--- src/rtl/keypad_scanner_if.sv ---
// keypad_scanner_if: key event bundle from the scanner to user logic.
// key_code {row,col}, key_valid one-cycle pulse, key_down level while held.
interface keypad_scanner_if;
  logic [3:0] key_code;
  logic       key_valid;
  logic       key_down;

  modport master (output key_code, key_valid, key_down);
  modport slave  (input  key_code, key_valid, key_down);
endinterface

--- src/rtl/keypad_scanner.sv ---
// keypad_scanner: 4x4 matrix keypad scan, debounce and key-code report.
// Ports: cp, rst_n (async low), KEY_ROW in, KEY_COL out, key_if master.
// Optional KEY_REPEAT_EN: auto-repeat key_valid while a key is held.
module keypad_scanner #(
  parameter int CLK_DIV        = 50000,
  parameter int DEBOUNCE_TICKS = 4
`ifdef KEY_REPEAT_EN
  ,
  parameter int REPEAT_DELAY   = 100,
  parameter int REPEAT_RATE    = 20
`endif
) (
  input  logic              cp,
  input  logic              rst_n,
  input  logic [3:0]        KEY_ROW,
  output logic [3:0]        KEY_COL,
  keypad_scanner_if.master  key_if
);

  localparam int DW = $clog2(CLK_DIV);
  localparam int CW = $clog2(DEBOUNCE_TICKS + 1);
  localparam logic [DW-1:0] DIV_LAST = DW'(CLK_DIV - 1);
  localparam logic [CW-1:0] DB_LAST  = CW'(DEBOUNCE_TICKS);

  typedef enum logic [1:0] {
    SCAN, PRESS_DB, HOLD, REL_DB
  } state_e;

  state_e        state_q, state_d;
  logic [3:0]    row_m_q, row_s_q;
  logic [DW-1:0] div_q, div_d;
  logic [1:0]    col_q, col_d;
  logic [1:0]    row_idx_q, row_idx_d;
  logic [CW-1:0] cnt_q, cnt_d;
  logic [CW-1:0] cnt_inc;
  logic [3:0]    code_q, code_d;
  logic          valid_q, valid_d;
  logic          down_q, down_d;
  logic          tick, hit, row_held;
  logic          do_accept, do_release;
  logic [1:0]    hit_row;

`ifdef KEY_REPEAT_EN
  localparam int RMAX = (REPEAT_DELAY > REPEAT_RATE) ?
                        REPEAT_DELAY : REPEAT_RATE;
  localparam int RW = $clog2(RMAX + 1);
  logic [RW-1:0] rpt_q, rpt_d;
`endif

  assign tick     = (div_q == DIV_LAST);
  assign div_d    = tick ? '0 : div_q + 1'b1;
  assign hit      = ~&row_s_q;
  assign row_held = ~row_s_q[row_idx_q];
  assign cnt_inc  = cnt_q + 1'b1;

  // lowest row index wins when several rows are low
  always_comb begin
    hit_row = 2'd0;
    priority case (1'b1)
      ~row_s_q[0]: hit_row = 2'd0;
      ~row_s_q[1]: hit_row = 2'd1;
      ~row_s_q[2]: hit_row = 2'd2;
      ~row_s_q[3]: hit_row = 2'd3;
      default:     hit_row = 2'd0;
    endcase
  end

  always_comb begin
    state_d    = state_q;
    col_d      = col_q;
    row_idx_d  = row_idx_q;
    cnt_d      = cnt_q;
    code_d     = code_q;
    valid_d    = 1'b0;
    down_d     = down_q;
    do_accept  = 1'b0;
    do_release = 1'b0;
`ifdef KEY_REPEAT_EN
    rpt_d      = rpt_q;
`endif
    if (tick) begin
      unique case (state_q)
        SCAN: begin
          if (hit) begin
            row_idx_d = hit_row;
            cnt_d     = CW'(1);
            if (DEBOUNCE_TICKS == 1) do_accept = 1'b1;
            else state_d = PRESS_DB;
          end else begin
            col_d = col_q + 2'd1;
          end
        end
        PRESS_DB: begin
          if (row_held) begin
            cnt_d = cnt_inc;
            if (cnt_inc == DB_LAST) do_accept = 1'b1;
          end else begin
            state_d = SCAN;
            col_d   = col_q + 2'd1;
          end
        end
        HOLD: begin
          if (!row_held) begin
            cnt_d = CW'(1);
            if (DEBOUNCE_TICKS == 1) do_release = 1'b1;
            else state_d = REL_DB;
          end else begin
`ifdef KEY_REPEAT_EN
            if (rpt_q == RW'(1)) begin
              valid_d = 1'b1;
              rpt_d   = RW'(REPEAT_RATE);
            end else begin
              rpt_d = rpt_q - 1'b1;
            end
`endif
          end
        end
        REL_DB: begin
          if (!row_held) begin
            cnt_d = cnt_inc;
            if (cnt_inc == DB_LAST) do_release = 1'b1;
          end else begin
            state_d = HOLD;
`ifdef KEY_REPEAT_EN
            rpt_d   = RW'(REPEAT_DELAY);
`endif
          end
        end
        default: state_d = SCAN;
      endcase
    end
    if (do_accept) begin
      code_d  = {row_idx_d, col_q};
      valid_d = 1'b1;
      down_d  = 1'b1;
      state_d = HOLD;
`ifdef KEY_REPEAT_EN
      rpt_d   = RW'(REPEAT_DELAY);
`endif
    end
    if (do_release) begin
      down_d  = 1'b0;
      col_d   = col_q + 2'd1;
      state_d = SCAN;
    end
  end

  always_ff @(posedge cp or negedge rst_n) begin
    if (!rst_n) begin
      row_m_q   <= 4'hF;
      row_s_q   <= 4'hF;
      div_q     <= '0;
      state_q   <= SCAN;
      col_q     <= 2'd0;
      row_idx_q <= 2'd0;
      cnt_q     <= '0;
      code_q    <= 4'd0;
      valid_q   <= 1'b0;
      down_q    <= 1'b0;
    end else begin
      row_m_q   <= KEY_ROW;
      row_s_q   <= row_m_q;
      div_q     <= div_d;
      state_q   <= state_d;
      col_q     <= col_d;
      row_idx_q <= row_idx_d;
      cnt_q     <= cnt_d;
      code_q    <= code_d;
      valid_q   <= valid_d;
      down_q    <= down_d;
    end
  end

`ifdef KEY_REPEAT_EN
  always_ff @(posedge cp or negedge rst_n) begin
    if (!rst_n) rpt_q <= '0;
    else        rpt_q <= rpt_d;
  end
`endif

  assign KEY_COL          = ~(4'b0001 << col_q);
  assign key_if.key_code  = code_q;
  assign key_if.key_valid = valid_q;
  assign key_if.key_down  = down_q;

endmodule

--- src/flat_wrapper.sv ---
// flat-port wrapper written by rule: the top's interface ports become plain ports
module keypad_scanner_flat 
#(
  parameter int CLK_DIV        = 50000,
  parameter int DEBOUNCE_TICKS = 4

)
  (cp, rst_n, KEY_ROW, KEY_COL, key_if_key_code, key_if_key_valid, key_if_key_down);
  keypad_scanner_if key_if_i ();
  input  logic cp;
  input  logic rst_n;
  input  logic [3:0] KEY_ROW;
  output logic [3:0] KEY_COL;
  output wire logic [$bits(key_if_i.key_code)-1:0] key_if_key_code;
  output wire logic [$bits(key_if_i.key_valid)-1:0] key_if_key_valid;
  output wire logic [$bits(key_if_i.key_down)-1:0] key_if_key_down;
  assign key_if_key_code = key_if_i.key_code;
  assign key_if_key_valid = key_if_i.key_valid;
  assign key_if_key_down = key_if_i.key_down;
  keypad_scanner #(.CLK_DIV(CLK_DIV), .DEBOUNCE_TICKS(DEBOUNCE_TICKS)) u_core (.cp(cp), .rst_n(rst_n), .KEY_ROW(KEY_ROW), .KEY_COL(KEY_COL), .key_if(key_if_i));
endmodule
--- config.mk ---
export PLATFORM = ihp-sg13g2
export DESIGN_NAME = keypad_scanner_flat
export DESIGN_NICKNAME = d
export VERILOG_FILES = /design/src/rtl/keypad_scanner_if.sv /design/src/rtl/keypad_scanner.sv /design/src/flat_wrapper.sv
export SDC_FILE = /design/constraint.sdc
export NUM_CORES = 1
export LEC_CHECK = 0
export ABC_AREA = 1
export BUFFER_PORTS_ARGS = -buffer_cell sg13g2_buf_2
export CORE_UTILIZATION = 55
export CTS_BUF_LIST = sg13g2_buf_8
export DETAILED_ROUTE_END_ITERATION = 6
export PLACE_DENSITY_LB_ADDON = 0.12
export SLEW_MARGIN = 15
export SYNTH_ARGS = -nofsm -noshare
export SYNTH_HDL_FRONTEND = slang
export SYNTH_SLANG_ARGS = --single-unit
--- constraint.sdc ---
create_clock -name cp -period 1.72 [get_ports cp]
set_input_delay 0.258 -clock cp [delete_from_list [all_inputs] [get_ports cp]]
set_output_delay 0.258 -clock cp [all_outputs]
set_load 0.01 [all_outputs]
Word level (Yosys, flattened, before mapping)
Cells that the tools add are included.
- flip-flop bits (word level): 39
- latch bits: 0
- memory bits (writable): 0
- memory bits (read-only): 0
- input bits: 6
- output and inout bits: 10
- word-level logic and storage cells: 78
- memories kept: 0
- add/subtract/negate cells: 3
- multiply operators: 0
- div/mod/pow operators: 0
- order comparisons: 1
- equality and inequality tests: 15
- shift operators: 1
- multiplexer cells: 38
- bitwise gates (word level): 1
- reductions and logical operators: 9
- operator list (cell ; number):
    2-bit 2-to-1 mux ; 18
    16-bit by 1-bit adder with 16-bit output (second input constant) ; 1
    16-bit == test (second input constant) ; 1
    16-bit 2-to-1 mux ; 1
    3-bit 2-to-1 mux ; 4
    3-bit case mux with 4 select lines ; 1
    1-bit 2-to-1 mux ; 11
    5-bit AND reduction ; 2
    4-bit by 1-bit inequality test with 1-bit output (second input constant) ; 2
    4-bit by 2-bit inequality test with 1-bit output (second input constant) ; 2
    2-bit case mux with 4 select lines ; 1
    4-bit AND reduction ; 2
    3-bit by 1-bit inequality test with 1-bit output (second input constant) ; 2
    3-bit nonzero test ; 2
    2-bit == test (second input constant) ; 2
    2-bit by 1-bit inequality test with 1-bit output (second input constant) ; 2
    2-bit inequality test (second input constant) ; 2
    4-bit NOT ; 1
    2-bit case mux with 2 select lines ; 1
    2-bit nonzero test ; 2
    1-bit by 2-bit << shifter with 4-bit output (first input constant) ; 1
    3-bit by 1-bit adder with 3-bit output (second input constant) ; 1
    3-bit == test (second input constant) ; 1
    2-bit by 3-bit less-than comparator with 1-bit output (second input constant) ; 1
    other kinds (4) ; 4

Logic depth before layout (Yosys ltp)
Gate-level depths: netlist of run 1.
- depth in word-level cells: 8
- gate-level depth with buffers: 10
- gate-level depth less buffers: 10

Worst setup path after synthesis of run 1
OpenSTA, ideal clock, no wires.
- path kind: register to register
- start: register u_core.div_q[0]
- end: register u_core.div_q[15]
- setup time: 119 ps
- arrival: 1333 ps
- data required time: 1601 ps
- setup slack: 268 ps
- cell stages (with the launch flop): 10
- path buffers: 0
- period minus slack after synthesis: 1452 ps
- cells stage by stage: dfrbpq_1 -> nand2_2 -> nor3_2 -> nand4_1 -> nor3_2 -> nand3_1 -> nor3_2 -> nand2_2 -> nand2_2 -> nor2b_2
- word-level cells in the longest chain between the ends: 2
- elaborated cells between the ends (all ways): 3
- classes of those cells: add/sub (1); eq/ne (1); mux (1)
- RTL lines (element ; line ; source):
    start, declared ; keypad_scanner.sv:31 ; logic [DW-1:0] div_q, div_d;
    start signal, assigned ; keypad_scanner.sv:163 ; div_q <= div_d;
    16-bit by 1-bit adder with 16-bit output / 16-bit == test (equally long branches) ; keypad_scanner.sv:51, keypad_scanner.sv:50 ;
    16-bit 2-to-1 mux (*) ; keypad_scanner.sv:51 ; assign div_d = tick ? '0 : div_q + 1'b1;
    via u_core.div_d[15] ; keypad_scanner.sv:31 ;
Mark *: on every way through the listed nets, which the timed path passes. The rest lies on a longest branch.
A chain may end at the register's enable or synchronous reset.

Worst setup path after layout of run 1
Same ends and word-level chain as after synthesis.

==> results by group, run 1 <==
Outcome
  • Outcome: completed

Floorplanning
  • Num rows: 19
  • Die Y: 110 µm
  • I/O pins: 16
  • Initial Util: 58.0%
  • Core area: 5380 µm²
  • Die ar.: 12200 µm²
  • TAP cells: 0
  • Chip Width: 110 µm

Yosys
  • Netlist area before placement: 3120 µm²
  • Post-synth top cells: 39 x dfrbpq_1, 29 x inv_1, 23 x nand2_1
  • Cell accounting for the most synthesized area: dfrbpq_1
  • FF+latch count, synth: 39
  • Synth unique cells: 22
  • Syn Nets: 184
  • Ys Warns: 1
  • Top-count cell post-synth: dfrbpq_1
  • Part of the Yosys area used for sequential elements: 61.3%
  • Avg Cell Area, Syn: 17.5 µm²
  • Synth Flop Type: dfrbpq_1
  • Gate Count Post-Synth: 178
  • Top cell type's share of synthesized area: 61.3%
  • Area contributors post-synth: dfrbpq_1 61%, nand2_1 5.4%, inv_1 5.1%, nor2_1 4.0%, o21ai_1 3.5%

Setup path
  • Worst endpoint required time: 1.77 ns
  • Slowest-stage cell, CP: dfrbpq_1
  • Critical Path, Cell by Cell: nand2_2, nor3_2, nand4_1, nor3_2, nand3_1, nor3_2, nand2_2, nand2_2, nor2b_2
  • Buf/Inv on CP: 0
  • Max incr delay on CP: 0.21 ns
  • CP endpoint kind: flop
  • Startpoint class of the critical path: flop
  • Largest delay contributor family on the critical path: simple AND/OR/NAND/NOR gates
  • Arr. time, crit path: 1.62 ns
  • Setup CP Type: flop to flop
  • Worst Path Max Fanout: 5

Timing
  • Period utilisation layout: 91.6%
  • Setup violations, final: 0
  • Worst Tran Pin Value: 0.233 ns
  • Final period demand of the worst path: 1.58 ns
  • Achievable Freq: 0.635 GHz
  • RSZ-0062 raised after global routing: no
  • Setup TNS: 0 ns
  • Final Hold Vio Count: 0
  • Relative slew slack: 90.7%
  • Clock Skew: 0.00289 ns
  • Max-slew violation count: 0
  • Max-fanout violation count: 0

Power and ir drop
  • Maximum VDD drop: 0.00391 V
  • PD cells: 520 nW/µm²
  • LEAKAGE: 133 nW

Placed design
  • Placed Cells: 201
  • Port Buffers: 15
  • HPWL after DPL: 3400 µm
  • GPL Wtd Cong: 0.494

Global route
  • Largest net degree at the start of global routing: 9
  • Gr usage total: 5.57%
  • Congestion Overflow GR: 0
  • Initial antenna violation count: 0
  • Number of global-route vias before repair: 1313
  • First-pass GRT wire length: 7500 µm

Routing
  • Antenna-violating nets left: 0
  • Iter 0 DRT Violations: 91
  • DR WL/cell: 21.5 µm
  • Wl on Metal2: 2420 µm
  • Total Routed Length: 4670 µm
  • DRC: 0
  • Via density: 6.20
  • Wire length on Metal3: 1930 µm
  • WL Metal4: 320 µm
  • Via count: 1346
  • First-pass detailed-route iteration total: 4

Min path
  • Worst Hold Class: flop to flop

Clock network
  • CTS tree: built
  • CTS max path bufs: 2
  • CTS root buffer: buf_8
  • Worst-path clk slew: 0.03 ns
  • H-tree depth: 3
  • CTS buffer count: 9
  • Worst skew pair latency: 0.17 ns
  • Sink Count: 39
  • Post-CTS Hold Buffers: 0

Cells and area
  • Final Instance Count excl. Fillers: 217
  • Layout overhead on the synthesized area: 14.7%
  • Share of cells above drive strength 1: 15.2%
  • Net total in the final layout: 224
  • Fill count: 259
  • Antenna fix cells: 0

Flow run
  • MaxCap Viol Count: 0
flip-flops by register name (all words and copies together) (netlist names):
| signal | cells |
|---|---|
| u_core.state_q | 2 |
| u_core.row_m_q | 4 |
| u_core.key_if.key_code | 4 |
| u_core.cnt_q | 3 |
| u_core.key_if.key_down | 1 |
| u_core.col_q | 2 |
| u_core.div_q | 16 |
| u_core.row_s_q | 4 |
| u_core.row_idx_q | 2 |
| u_core.key_if.key_valid | 1 |
path summary, 6_finish.rpt:
check	slack, ns	cells past startpoint	from	endpoint
hold / removal	0.19	0	u_core.row_m_q[0]	u_core.row_s_q[0]
min in group asynchronous	0.33	1	rst_n	u_core.state_q[1]
max in group asynchronous	0.94	3	rst_n	u_core.div_q[6]
hold reg to reg	0.19	0	u_core.row_m_q[0]	u_core.row_s_q[0]
setup reg to reg	0.14	9	u_core.div_q[0]	u_core.div_q[15]
setup / recovery	0.14	9	u_core.div_q[0]	u_core.div_q[15]
layer usage:
metal | track usage (%) | vias to the layer above | share of wire (%)
Metal4 | 0.0792 | 0 | 6.9
Metal2 | 15.0 | 597 | 52
Metal5 | 0 | - | 0
Metal3 | 8.13 | 56 | 41
Metal1 | - | 693 | -
report_power, final:
part           switching (mW)  internal, mW
clock network           0.226         0.385
registers             0.00216          1.22
logic                  0.0173       0.00765
total                   0.246          1.61
stage by stage:
stage	util [%]	power (mW)	setup slack, ns	instance area, µm²	hold WS (ns)
6_report	66.5	1.86	0.145	3580	0.194
4_1_cts	65.7	1.87	0.0485	3530	0.192
3_5_place_dp	61.7	1.26	0.0764	3320	0.188
3_3_place_gp	61.7	1.26	0.271	3320	0.185
5_1_grt	66.5	1.91	0.0227	3580	0.195
2_1_floorplan	-	1.24	0.268	3120	0.184
cell usage in the layout (no fill, tap or decap):
master    Yosys  final
dfrbpq_1     39     39
inv_1        29     30
nand2_1      23     23
nor2_1       17     17
buf_2         0     17
o21ai_1      12     12
buf_1         0     12
buf_8         0      9
nand3_1       8      8
a21oi_1       7      7
xnor2_1       6      6
nor3_1        6      6
nor2b_1       5      5
nor4_1        4      4
nand2_2       3      3
nor3_2        3      3
nand4_1       3      3
a21o_1        3      3
xor2_1        2      2
and2_1        2      2
mux2_1        2      2
nor2b_2       1      1
a22oi_1       1      1
nand3b_1      1      1
and3_1        1      1
logic make-up after synthesis:
family / Yosys count / synth area share [%]
AND/OR/NAND/NOR: 77 / 21.7
buffers and inverters: 29 / 5.06
AO/OA/AOI/OAI: 23 / 7.10
XOR/XNOR: 8 / 3.72
multiplexers: 2 / 1.16
flip-flops: 39 / 61.3
cell type report:
class                   instances  area [µm²]  share of cell area, %
repair buffers                 29         241                   6.74
clock buffers                   9         212                   5.93
multi-input cells             110        1050                   29.4
flip-flops and latches         39        1910                   53.4
inverters                      29         158                   4.41
clock inverters                 1        5.44                  0.152
timing repair:
action | in CTS | in global routing
gates resized for setup | 0 | 0
setup buffers | 0 | 6
hold endpoints to repair | 0 | 0
setup endpoints to repair | 0 | 3
Note: power is estimated with default switching activity, not from simulation.
==> inputs of run 2 (changes only) <==
--- a/config.mk
+++ b/config.mk
@@ -5,7 +5,6 @@
 export SDC_FILE = /design/constraint.sdc
 export NUM_CORES = 1
 export LEC_CHECK = 0
-export ABC_AREA = 1
 export BUFFER_PORTS_ARGS = -buffer_cell sg13g2_buf_2
 export CORE_UTILIZATION = 55
 export CTS_BUF_LIST = sg13g2_buf_8
==> results by group, run 2 <==
Timing
  • Max-fanout violation count: 0 (unchanged)
  • Final Hold Vio Count: 0 (unchanged)
  • RSZ-0062 raised after global routing: no (unchanged)
  • Period utilisation layout: 75.3% (was 91.6%)
  • Relative slew slack: 90.6% (was 90.7%)
  • Setup TNS: 0 ns (unchanged)
  • Max-slew violation count: 0 (unchanged)
  • Final setup margin: 0.426 ns (was 0.145 ns)
  • Setup violations, final: 0 (unchanged)
  • Min Hold Slack: 0.191 ns (was 0.194 ns)
  • Clock Skew: 0.00298 ns (was 0.00289 ns)
  • Achievable Freq: 0.773 GHz (was 0.635 GHz)
  • Worst Tran Pin Value: 0.236 ns (was 0.233 ns)
  • Final period demand of the worst path: 1.29 ns (was 1.58 ns)

Routing
  • Antenna-violating nets left: 0 (unchanged)
  • First-pass detailed-route iteration total: 4 (unchanged)
  • DRC: 0 (unchanged)
  • DR WL/cell: 22.4 µm (was 21.5 µm)
  • Via density: 6.27 (was 6.20)
  • Via count: 1242 (was 1346)
  • Iter 0 DRT Violations: 132 (was 91)
  • Total Routed Length: 4440 µm (was 4670 µm)

Cells and area
  • Layout overhead on the synthesized area: 11.7% (was 14.7%)
  • Max FFs per register: 16 (unchanged)
  • Antenna fix cells: 0 (unchanged)
  • Share of cells above drive strength 1: 14.6% (was 15.2%)
  • Footprint of the multi-input gates: 1280 µm² (was 1050 µm²)
  • Most frequent cells in the layout: 39 x dfrbpq_1, 16 x buf_2, 14 x inv_1, 13 x nand2_1, 13 x nor2_1 (was 39 x dfrbpq_1, 30 x inv_1, 23 x nand2_1, 17 x nor2_1, 17 x buf_2)
  • Register area: 1910 µm² (unchanged)
  • Fin util: 63.1% (was 66.5%)
  • Most common cell after layout, fill and taps aside: dfrbpq_1 (unchanged)
  • Most flop-heavy register: u_core.div_q (unchanged)
  • Fin area: 3660 µm² (was 3580 µm²)
  • Final Instance Count excl. Fillers: 198 (was 217)
  • Net total in the final layout: 205 (was 224)
  • Fill count: 292 (was 259)

Floorplanning
  • I/O pins: 16 (unchanged)
  • Chip Width: 112 µm (was 110 µm)
  • Core area: 5810 µm² (was 5380 µm²)
  • Die ar.: 12600 µm² (was 12200 µm²)
  • Die Y: 112 µm (was 110 µm)
  • TAP cells: 0 (unchanged)
  • Num rows: 20 (was 19)
  • Initial Util: 56.5% (was 58.0%)

Placed design
  • Port Buffers: 15 (unchanged)
  • Post-DP Area: 3450 µm² (was 3320 µm²)
  • Placed Cells: 188 (was 201)
  • Place WS: 0.421 ns (was 0.0764 ns)
  • GPL Wtd Cong: 0.474 (was 0.494)
  • HPWL after DPL: 3390 µm (was 3400 µm)

Setup path
  • Arr. time, crit path: 1.35 ns (was 1.62 ns)
  • Largest delay contributor family on the critical path: simple AND/OR/NAND/NOR gates (unchanged)
  • Worst Path Max Fanout: 7 (was 5)
  • R2R Setup Slk: 0.43 ns (was 0.14 ns)
  • Worst r2r path cells: 6 (was 9)
  • CP endpoint kind: flop (unchanged)
  • Crit Reg-Reg Endpoint: u_core.key_if.key_down (was u_core.div_q[15])
  • Setup CP Type: flop to flop (unchanged)
  • Critical Path, Cell by Cell: nand2_2, nor4_2, nand4_1, buf_1, or3_1, a21o_1 (was nand2_2, nor3_2, nand4_1, nor3_2, nand3_1, nor3_2, nand2_2, nand2_2, nor2b_2)
  • Slowest-stage cell, CP: dfrbpq_1 (unchanged)
  • Worst endpoint required time: 1.78 ns (was 1.77 ns)
  • Max incr delay on CP: 0.23 ns (was 0.21 ns)
  • Worst r2r src: u_core.div_q[8] (was u_core.div_q[0])
  • Startpoint class of the critical path: flop (unchanged)
  • Buf/Inv on CP: 1 (was 0)
  • Critical Path Source: u_core.div_q[8] (was u_core.div_q[0])

Clock network
  • CTS root buffer: buf_8 (unchanged)
  • H-tree depth: 3 (unchanged)
  • CTS max path bufs: 2 (unchanged)
  • Sink Count: 39 (unchanged)
  • Post_cts resized: 0 (unchanged)
  • Worst skew pair latency: 0.17 ns (about the same)
  • CTS tree: built (unchanged)
  • Worst-path clk slew: 0.03 ns (about the same)
  • CTS buffer count: 9 (unchanged)
  • Post-CTS Hold Buffers: 0 (unchanged)
  • Setup bufs post-CTS: 0 (unchanged)

Min path
  • Hold path depth: 0 (unchanged)
  • Worst Hold End: u_core.row_s_q[3] (was u_core.row_s_q[0])
  • Hold path startpoint: u_core.row_m_q[3] (was u_core.row_m_q[0])
  • Worst Hold Class: flop to flop (unchanged)

Outcome
  • Outcome: completed (unchanged)

Yosys
  • Top-count cell post-synth: dfrbpq_1 (unchanged)
  • Synth unique cells: 29 (was 22)
  • Top cell type's share of synthesized area: 58.3% (was 61.3%)
  • Part of the Yosys area used for sequential elements: 58.3% (was 61.3%)
  • Gate Count Post-Synth: 168 (was 178)
  • Avg Cell Area, Syn: 19.5 µm² (was 17.5 µm²)
  • Netlist area before placement: 3280 µm² (was 3120 µm²)
  • FF+latch count, synth: 39 (unchanged)
  • Syn Nets: 174 (was 184)
  • Area contributors post-synth: dfrbpq_1 58%, xnor2_1 5.3%, mux2_1 3.3%, nand2_1 2.9%, nor2_1 2.9% (was dfrbpq_1 61%, nand2_1 5.4%, inv_1 5.1%, nor2_1 4.0%, o21ai_1 3.5%)
  • Post-synth top cells: 39 x dfrbpq_1, 13 x inv_1, 13 x nand2_1, 13 x nor2_1, 12 x xnor2_1 (was 39 x dfrbpq_1, 29 x inv_1, 23 x nand2_1)
  • Synth Flop Type: dfrbpq_1 (unchanged)
  • Ys Warns: 1 (unchanged)
  • Cell accounting for the most synthesized area: dfrbpq_1 (unchanged)

Global route
  • Congestion Overflow GR: 0 (unchanged)
  • Number of global-route vias before repair: 1308 (was 1313)
  • Gr usage total: 5.61% (was 5.57%)
  • Initial antenna violation count: 0 (unchanged)
  • First-pass GRT wire length: 7550 µm (was 7500 µm)
  • Largest net degree at the start of global routing: 9 (unchanged)

Power and ir drop
  • LEAKAGE: 152 nW (was 133 nW)
  • Maximum VDD drop: 0.00388 V (was 0.00391 V)
  • PD cells: 508 nW/µm² (was 520 nW/µm²)
  • Tot Pwr: 1.86 mW (about the same)

Flow run
  • MaxCap Viol Count: 0 (unchanged)
==> run 2: cell count changes in the layout (fill, tap and decap cells not counted), sizes merged, moves of 6 or more <==
cell | previous run | this run
xnor2 | 6 | 12
buf | 38 | 31
inv | 30 | 14
nand2 | 26 | 14
or2 | 0 | 7
o21ai | 12 | 4
==> run 2: power by group <==
| group | total, mW | internal (mW) | switching [mW] |
|---|---|---|---|
| registers | 1.23 | 1.22 | 0.00373 |
| logic | 0.0267 | 0.00989 | 0.0168 |
| clock network | 0.607 | 0.385 | 0.222 |
| total | 1.86 | 1.62 | 0.243 |
==> run 2: how the worst max path moves through the flow <==
stage                                            to  cells past startpoint
after global routing            u_core.row_idx_q[1]                      6
after detailed placement     u_core.key_if.key_down                      6
final                        u_core.key_if.key_down                      6
after CTS                    u_core.key_if.key_down                      6
after global placement       u_core.key_if.key_down                      6
after floorplan           u_core.key_if.key_code[0]                      6
==> run 2: layout make-up <==
cell class	count	share of cell area [%]
multi-input combinational	114	34.8
timing repair buffer	22	5.15
clock buffer	9	5.79
sequential	39	52.2
inverter	13	1.93
clock inverter	1	0.149
==> run 2: routing by layer <==
layer	vias up	share of wire (%)	wire [µm]	global-route usage, %
Metal5	-	0.45	20	0
Metal1	667	-	-	-
Metal3	31	41	1840	8.33
Metal4	2	4.0	178	0.231
Metal2	542	54	2400	14.7
==> run 2: cell families after synthesis <==
logic type	count (synthesis)	share of synthesized area (%)
flops	39	58.3
xor+xnor	17	7.53
buf+inv	15	2.82
mux	7	4.48
compound gates	13	4.09
simple gates	77	22.8
